`config.mk`:
```
export PLATFORM = asap7
export DESIGN_NAME = hdlc_rx_ctrl
export DESIGN_NICKNAME = d
export VERILOG_FILES = /design/src/rtl/hdlc_rx_ctrl.sv
export SDC_FILE = /design/constraint.sdc
export NUM_CORES = 1
export LEC_CHECK = 0
export BUFFER_PORTS_ARGS = -buffer_cell BUFx4_ASAP7_75t_R
export CORE_ASPECT_RATIO = 1.5
export CORE_MARGIN = 1
export CORE_UTILIZATION = 40
export CORNER = BC
export DETAILED_ROUTE_END_ITERATION = 8
export PLACE_DENSITY_LB_ADDON = 0.15
export RECOVER_POWER = 100
export SLEW_MARGIN = 5
export SYNTH_ARGS = -nofsm -noshare
export SYNTH_HDL_FRONTEND = slang
export SYNTH_SLANG_ARGS = --single-unit
```
`constraint.sdc`:
```
# times in ps, capacitances in fF
create_clock -name clk -period 190 [get_ports clk]
set_clock_uncertainty 10 [all_clocks]
set_input_delay 38 -clock clk [delete_from_list [all_inputs] [get_ports clk]]
set_output_delay 38 -clock clk [all_outputs]
set_load 0.5 [all_outputs]
```
`src/rtl/hdlc_rx_ctrl.sv`:
```
// HDLC receive bit controller: paces line sampling, tracks runs of ones,
// strips stuffed zeros and frames the data bits between flags.
module hdlc_rx_ctrl #(
  parameter int DIV       = 4,
  parameter int RUN_WIDTH = 4
) (
  input  logic                 clk,
  input  logic                 i_rst_n,
  input  logic                 i_en,
  input  logic                 i_dat,
  output logic                 o_bit_vld,
  output logic                 o_bit,
  output logic                 o_sof,
  output logic                 o_eof,
  output logic                 o_abort,
  output logic                 o_sync,
  output logic [RUN_WIDTH-1:0] o_run_cnt
);

  localparam int DW = (DIV > 1) ? $clog2(DIV) : 1;
  localparam logic [DW-1:0] DMAX = DW'(DIV - 1);
  localparam logic [RUN_WIDTH-1:0] RMAX = '1;
  localparam logic [RUN_WIDTH-1:0] R5 = RUN_WIDTH'(5);
  localparam logic [RUN_WIDTH-1:0] R6 = RUN_WIDTH'(6);

  typedef enum logic [1:0] {
    HUNT,
    FLAG,
    FRAME
  } state_t;

  state_t state, state_nx;

  logic [DW-1:0]        div_q, div_nx;
  logic [RUN_WIDTH-1:0] run, run_nx;
  logic [7:0]           pb, pb_nx;
  logic [7:0]           pv, pv_nx;
  logic                 bit_nx, vld_nx;
  logic                 sof_nx, eof_nx, abort_nx;
  logic                 tick, exit_vld;
  logic                 is_flag, is_stuff, is_abort, is_data;

  always_comb begin
    tick     = i_en && (div_q == DMAX);
    is_flag  = !i_dat && (run == R6);
    is_stuff = !i_dat && (run == R5);
    is_abort = i_dat && (run == R6);
    is_data  = !(is_flag || is_stuff || is_abort);
    exit_vld = pv[7];

    state_nx = state;
    div_nx   = div_q;
    run_nx   = run;
    pb_nx    = pb;
    pv_nx    = pv;
    bit_nx   = o_bit;
    vld_nx   = 1'b0;
    sof_nx   = 1'b0;
    eof_nx   = 1'b0;
    abort_nx = 1'b0;

    if (!i_en) begin
      state_nx = HUNT;
      div_nx   = '0;
      run_nx   = '0;
      pb_nx    = '0;
      pv_nx    = '0;
    end else begin
      div_nx = (div_q == DMAX) ? '0 : div_q + 1'b1;
      if (tick) begin
        if (!i_dat)
          run_nx = '0;
        else if (run != RMAX)
          run_nx = run + 1'b1;
        pb_nx = {pb[6:0], i_dat};
        pv_nx = {pv[6:0], is_data && (state != HUNT)};
        unique case (1'b1)
          is_abort: begin
            // abort also swallows the bit leaving the pipeline
            pv_nx = '0;
            if (state != HUNT) begin
              abort_nx = 1'b1;
              state_nx = HUNT;
            end
          end
          default: begin
            if (exit_vld) begin
              vld_nx = 1'b1;
              bit_nx = pb[7];
            end
            // a flag invalidates its own seven older bits too
            if (is_flag)
              pv_nx = '0;
            unique case (state)
              HUNT: begin
                if (is_flag)
                  state_nx = FLAG;
              end
              FLAG: begin
                if (is_flag) begin
                  sof_nx = exit_vld;
                  eof_nx = exit_vld;
                end else if (exit_vld) begin
                  sof_nx   = 1'b1;
                  state_nx = FRAME;
                end
              end
              FRAME: begin
                if (is_flag) begin
                  eof_nx   = 1'b1;
                  state_nx = FLAG;
                end
              end
              default: state_nx = HUNT;
            endcase
          end
        endcase
      end
    end
  end

  always_ff @(posedge clk or negedge i_rst_n) begin
    if (!i_rst_n) begin
      state     <= HUNT;
      div_q     <= '0;
      run       <= '0;
      pb        <= '0;
      pv        <= '0;
      o_bit     <= 1'b0;
      o_bit_vld <= 1'b0;
      o_sof     <= 1'b0;
      o_eof     <= 1'b0;
      o_abort   <= 1'b0;
    end else begin
      state     <= state_nx;
      div_q     <= div_nx;
      run       <= run_nx;
      pb        <= pb_nx;
      pv        <= pv_nx;
      o_bit     <= bit_nx;
      o_bit_vld <= vld_nx;
      o_sof     <= sof_nx;
      o_eof     <= eof_nx;
      o_abort   <= abort_nx;
    end
  end

  assign o_sync    = (state != HUNT);
  assign o_run_cnt = run;

endmodule

```
`asap7_excerpts/config.mk`:
```
# Some lines of asap7/config.mk
# The design's config.mk overrides what is set with ?=.
export DONT_USE_CELLS          = *x1p*_ASAP7* *xp*_ASAP7*
export DONT_USE_CELLS          += SDF* ICG*
export MIN_ROUTING_LAYER       ?= M2
export MIN_CLK_ROUTING_LAYER   ?= M4
export MAX_ROUTING_LAYER       ?= M7
```
`asap7_excerpts/tech.lef`:
```
# Some lines of asap7/lef/asap7_tech_1x_201209.lef
LAYER M2
  TYPE ROUTING ;
  DIRECTION HORIZONTAL ;
  WIDTH 0.018 ;
  PITCH 0.045 0.036 ;
END M2
LAYER M3
  TYPE ROUTING ;
  DIRECTION VERTICAL ;
  PITCH 0.036 ;
  WIDTH 0.018 ;
END M3
LAYER M4
  TYPE ROUTING ;
  DIRECTION HORIZONTAL ;
  PITCH 0.048 ;
  WIDTH 0.024 ;
END M4
LAYER M5
  TYPE ROUTING ;
  DIRECTION VERTICAL ;
  PITCH 0.048 ;
  WIDTH 0.024 ;
END M5
LAYER M6
  TYPE ROUTING ;
  DIRECTION HORIZONTAL ;
  PITCH 0.064 ;
  WIDTH 0.032 ;
END M6
LAYER M7
  TYPE ROUTING ;
  DIRECTION VERTICAL ;
  PITCH 0.064 ;
  WIDTH 0.032 ;
  TYPE ROUTING ;
  DIRECTION VERTICAL ;
END M7
# Some lines of asap7/lef/asap7sc7p5t_28_R_1x_220121a.lef
SITE asap7sc7p5t
  CLASS CORE ;
  SIZE 0.054 BY 0.270 ;
END asap7sc7p5t
```
`asap7_excerpts/setRC.tcl`:
```
# Some lines of asap7/setRC.tcl
# Resistance in kohm and capacitance in fF, per um of wire. Final timing uses extracted values instead.
set_layer_rc -layer M2 -resistance 4.62311E-02 -capacitance 1.84542E-01
set_layer_rc -layer M3 -resistance 3.63251E-02 -capacitance 1.53955E-01
set_layer_rc -layer M4 -resistance 2.03083E-02 -capacitance 1.89434E-01
set_layer_rc -layer M5 -resistance 1.93005E-02 -capacitance 1.71593E-01
set_layer_rc -layer M6 -resistance 1.18619E-02 -capacitance 1.76146E-01
set_layer_rc -layer M7 -resistance 1.25311E-02 -capacitance 1.47030E-01
set_wire_rc -signal -resistance 3.23151E-02 -capacitance 1.73323E-01
set_wire_rc -clock -resistance 5.13971E-02 -capacitance 1.44549E-01
```
`asap7_excerpts/cells.lib`:
```
/* An excerpt, not the whole library; the values are those that the flow read. It holds, for a
   selection of cell families, the type with the most total area after synthesis. It also covers
   part of the worst setup path after layout. Some of that path's arcs have their delay table, in
   full. The other tables are samples, cut to their first index points. Units and nominal
   conditions, the same in each file, are given once. Everything else is left out. */
/* asap7/lib/NLDM/asap7sc7p5t_INVBUF_RVT_FF_nldm_220122.lib.gz */
library (asap7sc7p5t_INVBUF_RVT_FF_nldm_211120) {
  delay_model : table_lookup;
  capacitive_load_unit (1,ff);
  leakage_power_unit : "1pW";
  time_unit : "1ps";
  voltage_unit : "1V";
  nom_temperature : 0;
  nom_voltage : 0.77;
  operating_conditions (PVT_0P77V_0C) {
    process : 1;
    temperature : 0;
    voltage : 0.77;
  }
  cell (INVx1_ASAP7_75t_R) {
    area : 0.04374;
    leakage_power () {
      value : 32.6162;
    }
    pin (Y) {
      direction : output;
      function : "!A";
    }
    pin (A) {
      direction : input;
      capacitance : 0.683716;
    }
  }
}
/* asap7/lib/NLDM/asap7sc7p5t_OA_RVT_FF_nldm_211120.lib.gz */
library (asap7sc7p5t_OA_RVT_FF_nldm_211120) {
  lu_table_template (delay_template_7x7_x1) {
    variable_1 : input_net_transition;
    variable_2 : total_output_net_capacitance;
  }
  power_lut_template (power_template_7x7_x1) {
    variable_1 : input_transition_time;
    variable_2 : total_output_net_capacitance;
  }
  cell (OA211x2_ASAP7_75t_R) {
    area : 0.11664;
    pin (Y) {
      direction : output;
      function : "(A1 * B * C) + (A2 * B * C)";
      timing () {
        related_pin : "A2";
        timing_sense : positive_unate;
        timing_type : combinational;
        cell_rise (delay_template_7x7_x1) {
          index_1 ("5, 10, 20, 40, 80, 160, 320");
          index_2 ("1.44, 2.88, 5.76, 11.52, 23.04, 46.08, 92.16");
          values ( \
            "18.9111, 21.8162, 26.5838, 34.8816, 50.3888, 80.7696, 141.318", \
            "20.1129, 22.9737, 27.7527, 36.0549, 51.5741, 81.9599, 142.505", \
            "22.9453, 25.7867, 30.5321, 38.8452, 54.363, 84.7548, 145.299", \
            "27.1119, 30.025, 34.8583, 43.2293, 58.7488, 89.155, 149.69", \
            "32.6219, 35.5712, 40.3539, 48.7718, 64.4179, 94.6897, 155.235", \
            "39.4536, 42.5448, 47.4759, 55.8553, 71.3019, 101.83, 162.8", \
            "46.9793, 50.5688, 55.9108, 64.4178, 79.9868, 110.3, 170.976" \
          );
        }
      }
    }
    pin (A1) {
      direction : input;
      capacitance : 0.541166;
    }
    pin (A2) {
      direction : input;
      capacitance : 0.570419;
    }
    pin (B) {
      direction : input;
      capacitance : 0.437017;
    }
    pin (C) {
      direction : input;
      capacitance : 0.447261;
    }
  }
  cell (OAI22x1_ASAP7_75t_R) {
    area : 0.1458;
    leakage_power () {
      value : 120.078;
    }
    pin (Y) {
      direction : output;
      function : "(!A1 * !A2) + (!B1 * !B2)";
      internal_power () {
        related_pin : "B2";
        when : "(!A1 * A2 * !B1)";
        rise_power (power_template_7x7_x1) {
          index_1 ("5, 10");
          index_2 ("0.72, 1.44");
          values ( \
            "0.504092, 0.50543", \
            "0.495454, 0.495867" \
          );
        }
      }
    }
    pin (A1) {
      direction : input;
      capacitance : 1.19764;
    }
    pin (A2) {
      direction : input;
      capacitance : 1.33519;
    }
    pin (B1) {
      direction : input;
      capacitance : 1.10439;
    }
    pin (B2) {
      direction : input;
      capacitance : 1.24926;
    }
  }
}
/* asap7/lib/NLDM/asap7sc7p5t_SIMPLE_RVT_FF_nldm_211120.lib.gz */
library (asap7sc7p5t_SIMPLE_RVT_FF_nldm_250407) {
  lu_table_template (delay_template_7x7) {
    variable_1 : input_net_transition;
    variable_2 : total_output_net_capacitance;
  }
  cell (AND5x1_ASAP7_75t_R) {
    area : 0.11664;
    pin (Y) {
      direction : output;
      function : "(A * B * C * D * E)";
      timing () {
        related_pin : "E";
        timing_sense : positive_unate;
        timing_type : combinational;
        cell_rise (delay_template_7x7) {
          index_1 ("5, 10, 20, 40, 80, 160, 320");
          index_2 ("5.76, 11.52, 23.04, 46.08, 92.16, 184.32, 368.64");
          values ( \
            "43.2578, 59.1709, 89.6439, 150.047, 270.696, 511.982, 994.54", \
            "43.8972, 59.8088, 90.289, 150.695, 271.353, 512.637, 995.199", \
            "44.9093, 60.8201, 91.3055, 151.713, 272.375, 513.65, 996.222", \
            "46.409, 62.3741, 92.8587, 153.265, 273.958, 515.273, 997.767", \
            "48.3382, 64.4848, 95.0437, 155.468, 276.129, 517.412, 999.794", \
            "50.8556, 67.048, 97.7565, 158.387, 279.02, 520.261, 1002.79", \
            "53.7411, 70.4502, 101.435, 162.136, 283.054, 524.286, 1006.66" \
          );
        }
      }
    }
    pin (A) {
      direction : input;
      capacitance : 0.565781;
    }
    pin (B) {
      direction : input;
      capacitance : 0.521039;
    }
    pin (C) {
      direction : input;
      capacitance : 0.519626;
    }
    pin (D) {
      direction : input;
      capacitance : 0.519304;
    }
    pin (E) {
      direction : input;
      capacitance : 0.560405;
    }
  }
  cell (NOR2x1_ASAP7_75t_R) {
    area : 0.08748;
    pin (Y) {
      direction : output;
      function : "(!A * !B)";
      timing () {
        related_pin : "B";
        timing_sense : negative_unate;
        timing_type : combinational;
        cell_rise (delay_template_7x7) {
          index_1 ("5, 10, 20, 40, 80, 160, 320");
          index_2 ("0.72, 1.44, 2.88, 5.76, 11.52, 23.04, 46.08");
          values ( \
            "5.97304, 7.93538, 11.7201, 19.1487, 33.8854, 63.3077, 122.093", \
            "7.35075, 9.4301, 13.2457, 20.7021, 35.4657, 64.9064, 123.721", \
            "9.11875, 11.9025, 16.3684, 23.8618, 38.6546, 68.128, 126.977", \
            "11.4874, 15.1058, 20.9371, 30.0901, 45.1159, 74.5354, 133.43", \
            "14.5919, 19.3293, 27.0275, 39.0425, 57.5385, 87.6138, 146.398", \
            "18.7822, 24.9336, 34.8863, 50.7146, 75.1764, 112.421, 172.605", \
            "24.3169, 32.3296, 45.2711, 65.9873, 98.0907, 147.468, 222.148" \
          );
        }
      }
    }
    pin (A) {
      direction : input;
      capacitance : 1.08944;
    }
    pin (B) {
      direction : input;
      capacitance : 1.10419;
    }
  }
}
/* asap7/lib/NLDM/asap7sc7p5t_SEQ_RVT_FF_nldm_220123.lib */
library (asap7sc7p5t_SEQ_RVT_FF_nldm_220123) {
  power_lut_template (passive_power_template_7x1) {
    variable_1 : input_transition_time;
  }
  cell (DFFASRHQNx1_ASAP7_75t_R) {
    area : 0.37908;
    leakage_power () {
      value : 190.671;
    }
    pin (QN) {
      direction : output;
      function : "IQN";
    }
    pin (CLK) {
      direction : input;
      capacitance : 0.503152;
      internal_power () {
        when : "(!D * !RESETN * !SETN * !QN)";
        rise_power (passive_power_template_7x1) {
          index_1 ("5, 10");
          values ( \
            "0.3345, 0.32966" \
          );
        }
      }
    }
    pin (D) {
      direction : input;
      capacitance : 0.623429;
    }
    pin (RESETN) {
      direction : input;
      capacitance : 0.802909;
    }
    pin (SETN) {
      direction : input;
      capacitance : 1.16446;
    }
    ff (IQN,IQNN) {
      clear : "!SETN";
      clocked_on : "CLK";
      next_state : "!D";
      preset : "!RESETN";
    }
  }
}
```
Yosys cells after proc, flatten, opt, wreduce, memory -nomap -nowiden

Index checks and enable logic that the tools add are counted.
Widths: inputs -> output; s select.

Bitwise logic cells: 1
Equal/unequal tests: 12
Reductions and logical operators: 15
Add/subtract/negate cells: 2
Muxes and demuxes: 39

Operators by type and width:

| kind                | count |
|---|---|
| $mux 8              | 6 |
| $mux 1              | 18 |
| $mux 2              | 9 |
| $mux 4              | 4 |
| $ne 4x4->1 const B  | 3 |
| $eq 4x3->1 const B  | 2 |
| $logic_and 1x1->1   | 5 |
| $reduce_and 5->1    | 1 |
| $add 4x1->4 const B | 1 |
| $eq 2x2->1 const B  | 2 |
| $ne 4x2->1 const B  | 1 |
| $pmux 2 s2          | 1 |
| $reduce_and 4->1    | 1 |
| $ne 3x2->1 const B  | 1 |
| $ne 3x3->1 const B  | 1 |
| $add 2x1->2 const B | 1 |
| $eq 2x1->1 const B  | 1 |
| $logic_not 1->1     | 2 |
| $logic_not 2->1     | 1 |
| $logic_or 1x1->1    | 2 |
| $ne 2x1->1 const B  | 1 |
| $pmux 1 s2          | 1 |
| $reduce_and 2->1    | 1 |
| $reduce_bool 2->1   | 1 |
| other kinds (2)     | 2 |

Logic and storage cells: 79
Flip-flop bits (word level): 29
Output and inout port bits: 10

Depth between registers and ports, before layout

Word-level depth: 10
Gate-level depth with buffers: 6

Worst setup path before layout

OpenSTA, ideal clock, no wires.

Kind: reg-to-reg
Start: reg div_q[0]
End: reg state[1]
Buffers on the path: 0
Arrival time: 149.0 ps
Stages on the path, launching flop included: 5
Path slack: 16.3 ps
Cell sequence: DFFASRHQNx1 -> OAI21x1 -> AND4x1 -> OA211x2 -> AO21x2

Cells in the longest elaborated chain, start to end: 4

RTL lines:

| what                              | RTL line | RTL |
|---|---|---|
| start, declared                   | 34       | `logic [DW-1:0] div_q, div_nx;` |
| start signal, assigned            | 136      | `div_q <= div_nx;` |
| $eq 2x2->1                        | 44       | `tick = i_en && (div_q == DMAX);` |
| $logic_and 1x1->1                 | 44       |  |
| $ne 2x1->1 (no source line)       | --       |  |
| $reduce_and 5->1 (no source line) | --       |  |
| end signal, assigned              | 135      | `state <= state_nx;` |
| end, declared                     | 32       | `state_t state, state_nx;` |

No other way between the ends.
A chain may end at the register's enable or synchronous reset.

Final worst setup path

Start: reg run[2] (netlist: o_run_cnt[2])
End: reg state[0]

Cells in the longest elaborated chain, start to end: 5
Elaborated cells between the ends (all ways): 11
Those cells by class: eq/ne: 5; mux: 3; reduce/logical: 3

RTL lines:

| what                                                     | RTL line | RTL |
|---|---|---|
| start, declared                                          | 35       | `logic [RUN_WIDTH-1:0] run, run_nx;` |
| start signal, assigned                                   | 137      | `run <= run_nx;` |
| $eq 4x3->1 *                                             | 45, 47   |  |
| branches (longest 4 deep; another with $reduce_and 5->1) | --       |  |

Mark *: on every way between the ends. The select of a mux whose other input is x is not followed.

Use of the excerpt's cells after synthesis

Instances and area:

| library cell     | count | total area (um2) |
|---|---|---|
| DFFASRHQNx1      | 29    | 10.993 |
| OAI22x1          | 14    | 2.041 |
| INVx1            | 14    | 0.612 |
| OA211x2          | 4     | 0.467 |
| NOR2x1           | 2     | 0.175 |
| AND5x1           | 1     | 0.117 |
| other types (26) | 53    | 5.570 |
| total            | 117   | 19.975 |

Cell delays on the worst setup path of the routed design

Extracted parasitics: loads include the wires, and delays are computed at the effective capacitance, not at the whole load.

Kind: reg-to-reg
Clock arrival at the launching flip-flop: 34.7 ps

Arc by arc:

| library cell | arc     | transitions | input wire delay (ps) | input transition (ps) | fanout | output load (fF) | arc delay (ps) | arrival at the output (ps) |
|---|---|---|---|---|---|---|---|---|
| DFFASRHQNx1  | CLK->QN | rise->fall  | 0.0                   | 18.6                  | 5      | 4.74             | 56.8           | 91.4 |
| BUFx3        | A->Y    | fall->fall  | 0.2                   | 37.9                  | 1      | 1.23             | 20.7           | 112.3 |
| NOR2x1       | B->Y    | fall->rise  | 0.1                   | 6.7                   | 4      | 3.29             | 13.1           | 125.5 |
| AND5x1       | E->Y    | rise->rise  | 0.5                   | 27.1                  | 3      | 2.32             | 35.8           | 161.8 |
| OA211x2      | A2->Y   | rise->rise  | 0.2                   | 21.9                  | 1      | 0.70             | 21.9           | 183.9 |
| OA21x2       | B->Y    | rise->rise  | 0.1                   | 8.1                   | 1      | 0.74             | 15.5           | 199.5 |

Arrival time: 199.5 ps
Required time: 202.8 ps
Path slack: 3.2 ps

==> flow_summary.json <==
{
  "num_rows": 31,
  "fin_tns_setup_ps": 0,
  "wirelength_um": 321,
  "diodes": 0,
  "hold_viol": 0,
  "end_kind": "flip-flop",
  "place_hpwl_um": 233.8,
  "syn_to_final_growth_pct": 25.33,
  "hp-class": "primary input to asynchronous set/reset pin",
  "synth_seq_area_share": 0.5504,
  "io-pin-count": 14,
  "critPathSlowestCell": "DFFASRHQNx1",
  "drtPass1Iterations": 2,
  "setup_viol": 0,
  "required_ps": 203,
  "relSlewSlack": 0.7071,
  "dp.cells": 218,
  "crit_arrival_ps": 200,
  "maxCapViolCount": 0,
  "drive_gt1_frac": 0.3253,
  "clk_pin_slew_ps": 19,
  "setup_slack_ps": 3.204,
  "die_h_um": 10.65,
  "drc": 0,
  "comb_power_share": 0.157,
  "vias": 1252,
  "coreArea_um2": 47.91,
  "max_freq_mhz": 5353,
  "p_int_mw": 0.2226,
  "clk_path_buf_depth": 2,
  "netSwitchingFraction": 0.3343,
  "worstSetupStartpointType": "flip-flop",
  "cp_cell_sequence": "BUFx3 > NOR2x1 > AND5x1 > OA211x2 > OA21x2",
  "port_buffers": 13,
  "leakage_nw": 10.58,
  "place_congestion": 0.5220,
  "final_max_slew_viol_count": 0,
  "period_needed_ps": 186.8,
  "grt_max_degree": 30,
  "multi_input_area_um2": 7.684,
  "wl_per_cell_um": 1.408,
  "cts-root-buf": "BUFx2",
  "overflow": 0,
  "dieArea_um2": 82.77,
  "antenna_left": 0,
  "rsz0062_at_grt": "false",
  "h-tree-depth": 2,
  "finalNetCount": 170,
  "grt_pass1_vias": 1163,
  "dp_worst_setup_slack_ps": 17.05,
  "status": "completed",
  "p_sw_mw": 0.1118,
  "insertion_delay_ps": 35,
  "grt_pass1_wl_um": 534,
  "power_frac_seq": 0.429,
  "register_area_um2": 10.99,
  "via_per_inst": 5.491,
  "fin_crit_sh": 0.9831,
  "drt_iter0_markers": 20,
  "syn-instance-count": 117,
  "tightest_slew_ps": 93.74,
  "nFillCells": 237,
  "cts_sinks": 29,
  "cpPeakStageDelay_ps": 57,
  "synth.distinct_cells": 32,
  "ys_warn_count": 1,
  "mostFrequentLayoutCells": "DFFASRHQNx1, TIEHIx1, INVx1, OAI22x1, BUFx4",
  "ctsResizeCount": 0,
  "crit_fanout": 5,
  "vdd_drop_max_uv": 5582,
  "synth_seq_cells": 29,
  "die_x_um": 7.769,
  "power.share.clock": 0.414,
  "tritoncts": "built",
  "grt_util_all_layers": 0.05219,
  "crit_type": "flip-flop to flip-flop",
  "finalNonFillerCells": 228,
  "tritoncts.num_buffers": 5,
  "avgSynthCellArea_um2": 0.1707,
  "power_density_nw_per_um2": 13360,
  "start_util": 0.4169,
  "synthesis.area_um2": 19.98
}
timing repair:
item                       CTS  global route
setup endpoints to repair    0             1
hold endpoints to repair     0             6
setup buffers                0             2
hold buffers                 0             1
cell families after synthesis:
logic type | Yosys count | share of synthesized area
DFF | 29 | 0.5504
and+or+nand+nor | 29 | 0.1613
AOI/OAI and AO/OA | 34 | 0.2073
buffers and inverters | 22 | 0.06277
xor gates and xnor gates | 2 | 0.01606
other | 1 | 0.002190
critical path, delay by kind of cell, from the launching register on:
family | cells | cell delay [ps]
flops | 1 | 57
simple gates | 2 | 49
compound gates | 2 | 37
buf+inv | 1 | 21
power by group through the flow:
stage / Combinational (mW) / Sequential (mW) / Clock [mW]
2_1_floorplan: 0.0394 / 0.146 / 0
3_3_place_gp: 0.0511 / 0.147 / 0
3_5_place_dp: 0.0512 / 0.148 / 0
4_1_cts: 0.0515 / 0.143 / 0.140
5_1_grt: 0.0553 / 0.144 / 0.148
6_report: 0.0526 / 0.143 / 0.138
path summary, 6_finish.rpt:
path	startpoint	endpoint	slack, ps	cells after the start
min reg2reg	pb[0]$_DFFE_PN0P_	pb[1]$_DFFE_PN0P_	28	1
max in group asynchronous	i_rst_n	o_eof$_DFF_PN0_	133	2
min in group clk	i_en	div_q[0]$_DFF_PN0_	20	2
min	i_rst_n	pb[3]$_DFFE_PN0P_	17	2
max reg2reg	o_run_cnt[2]$_DFFE_PN0P_	state[0]$_DFFE_PN0P_	3	5
max	o_run_cnt[2]$_DFFE_PN0P_	state[0]$_DFFE_PN0P_	3	5
routing by layer:
layer,up-vias,share of wire,track usage,wire length (um)
M1,471,-,-,-
M2,721,0.36,0.1078,115
M3,52,0.53,0.1040,169
M4,8,0.084,0.02349,27
M5,0,0.028,0.02107,9
M6,0,0,0,0
M7,-,0,0,0
flip-flops by register name (all words and copies together), names as in the netlist:
signal     cells
o_bit          1
pb             8
o_sof          1
o_abort        1
o_eof          1
state          2
o_run_cnt      4
div_q          2
o_bit_vld      1
pv             8
cell type report:
type	instances	area share
clock buffer	7	0.02446
tap	62	0.07222
tie	29	0.05067
sequential	29	0.4391
multi-input combinational	65	0.3069
inverter	16	0.03087
timing repair buffer	20	0.07571
synth_stat cells:
cell | n | area share
OR2x4 | 1 | 0.0058
OA21x2 | 6 | 0.031
NAND2x2 | 1 | 0.0073
XOR2x2 | 1 | 0.0080
OAI22x1 | 14 | 0.10
DFFASRHQNx1 | 29 | 0.55
INVx5 | 1 | 0.0051
INVx1 | 14 | 0.031
AO22x1 | 1 | 0.0066
AND4x1 | 1 | 0.0051
OAI21x1 | 2 | 0.012
AND5x1 | 1 | 0.0058
XNOR2x2 | 1 | 0.0080
INVx2 | 1 | 0.0029
TIEHIx1 | 1 | 0.0022
BUFx3 | 3 | 0.013
NAND2x1 | 3 | 0.013
AND3x1 | 6 | 0.026
NOR3x2 | 1 | 0.015
AND2x2 | 5 | 0.022
BUFx2 | 3 | 0.011
NOR2x1 | 2 | 0.0088
AO32x1 | 1 | 0.0058
OR4x2 | 1 | 0.0058
OA211x2 | 4 | 0.023
OR3x1 | 2 | 0.0088
NOR2x2 | 1 | 0.0073
AO21x2 | 1 | 0.0051
AO21x1 | 5 | 0.022
OR4x1 | 2 | 0.010
NAND3x2 | 1 | 0.015
AND4x2 | 1 | 0.0058
through the flow:
stage                     instance area [um^2]  power (mW)    util  hold WS [ps]
after floorplan                          21.20      0.1857       -         11.10
after detailed placement                 24.20      0.1988  0.5052         28.96
after global routing                     25.03      0.3466  0.5225         17.21
after global placement                   24.20      0.1982  0.5052         28.68
after CTS                                24.82      0.3352  0.5180        0.5608
final                                    25.03      0.3344  0.5225         17.13
Power figures use the tool's default switching activity.
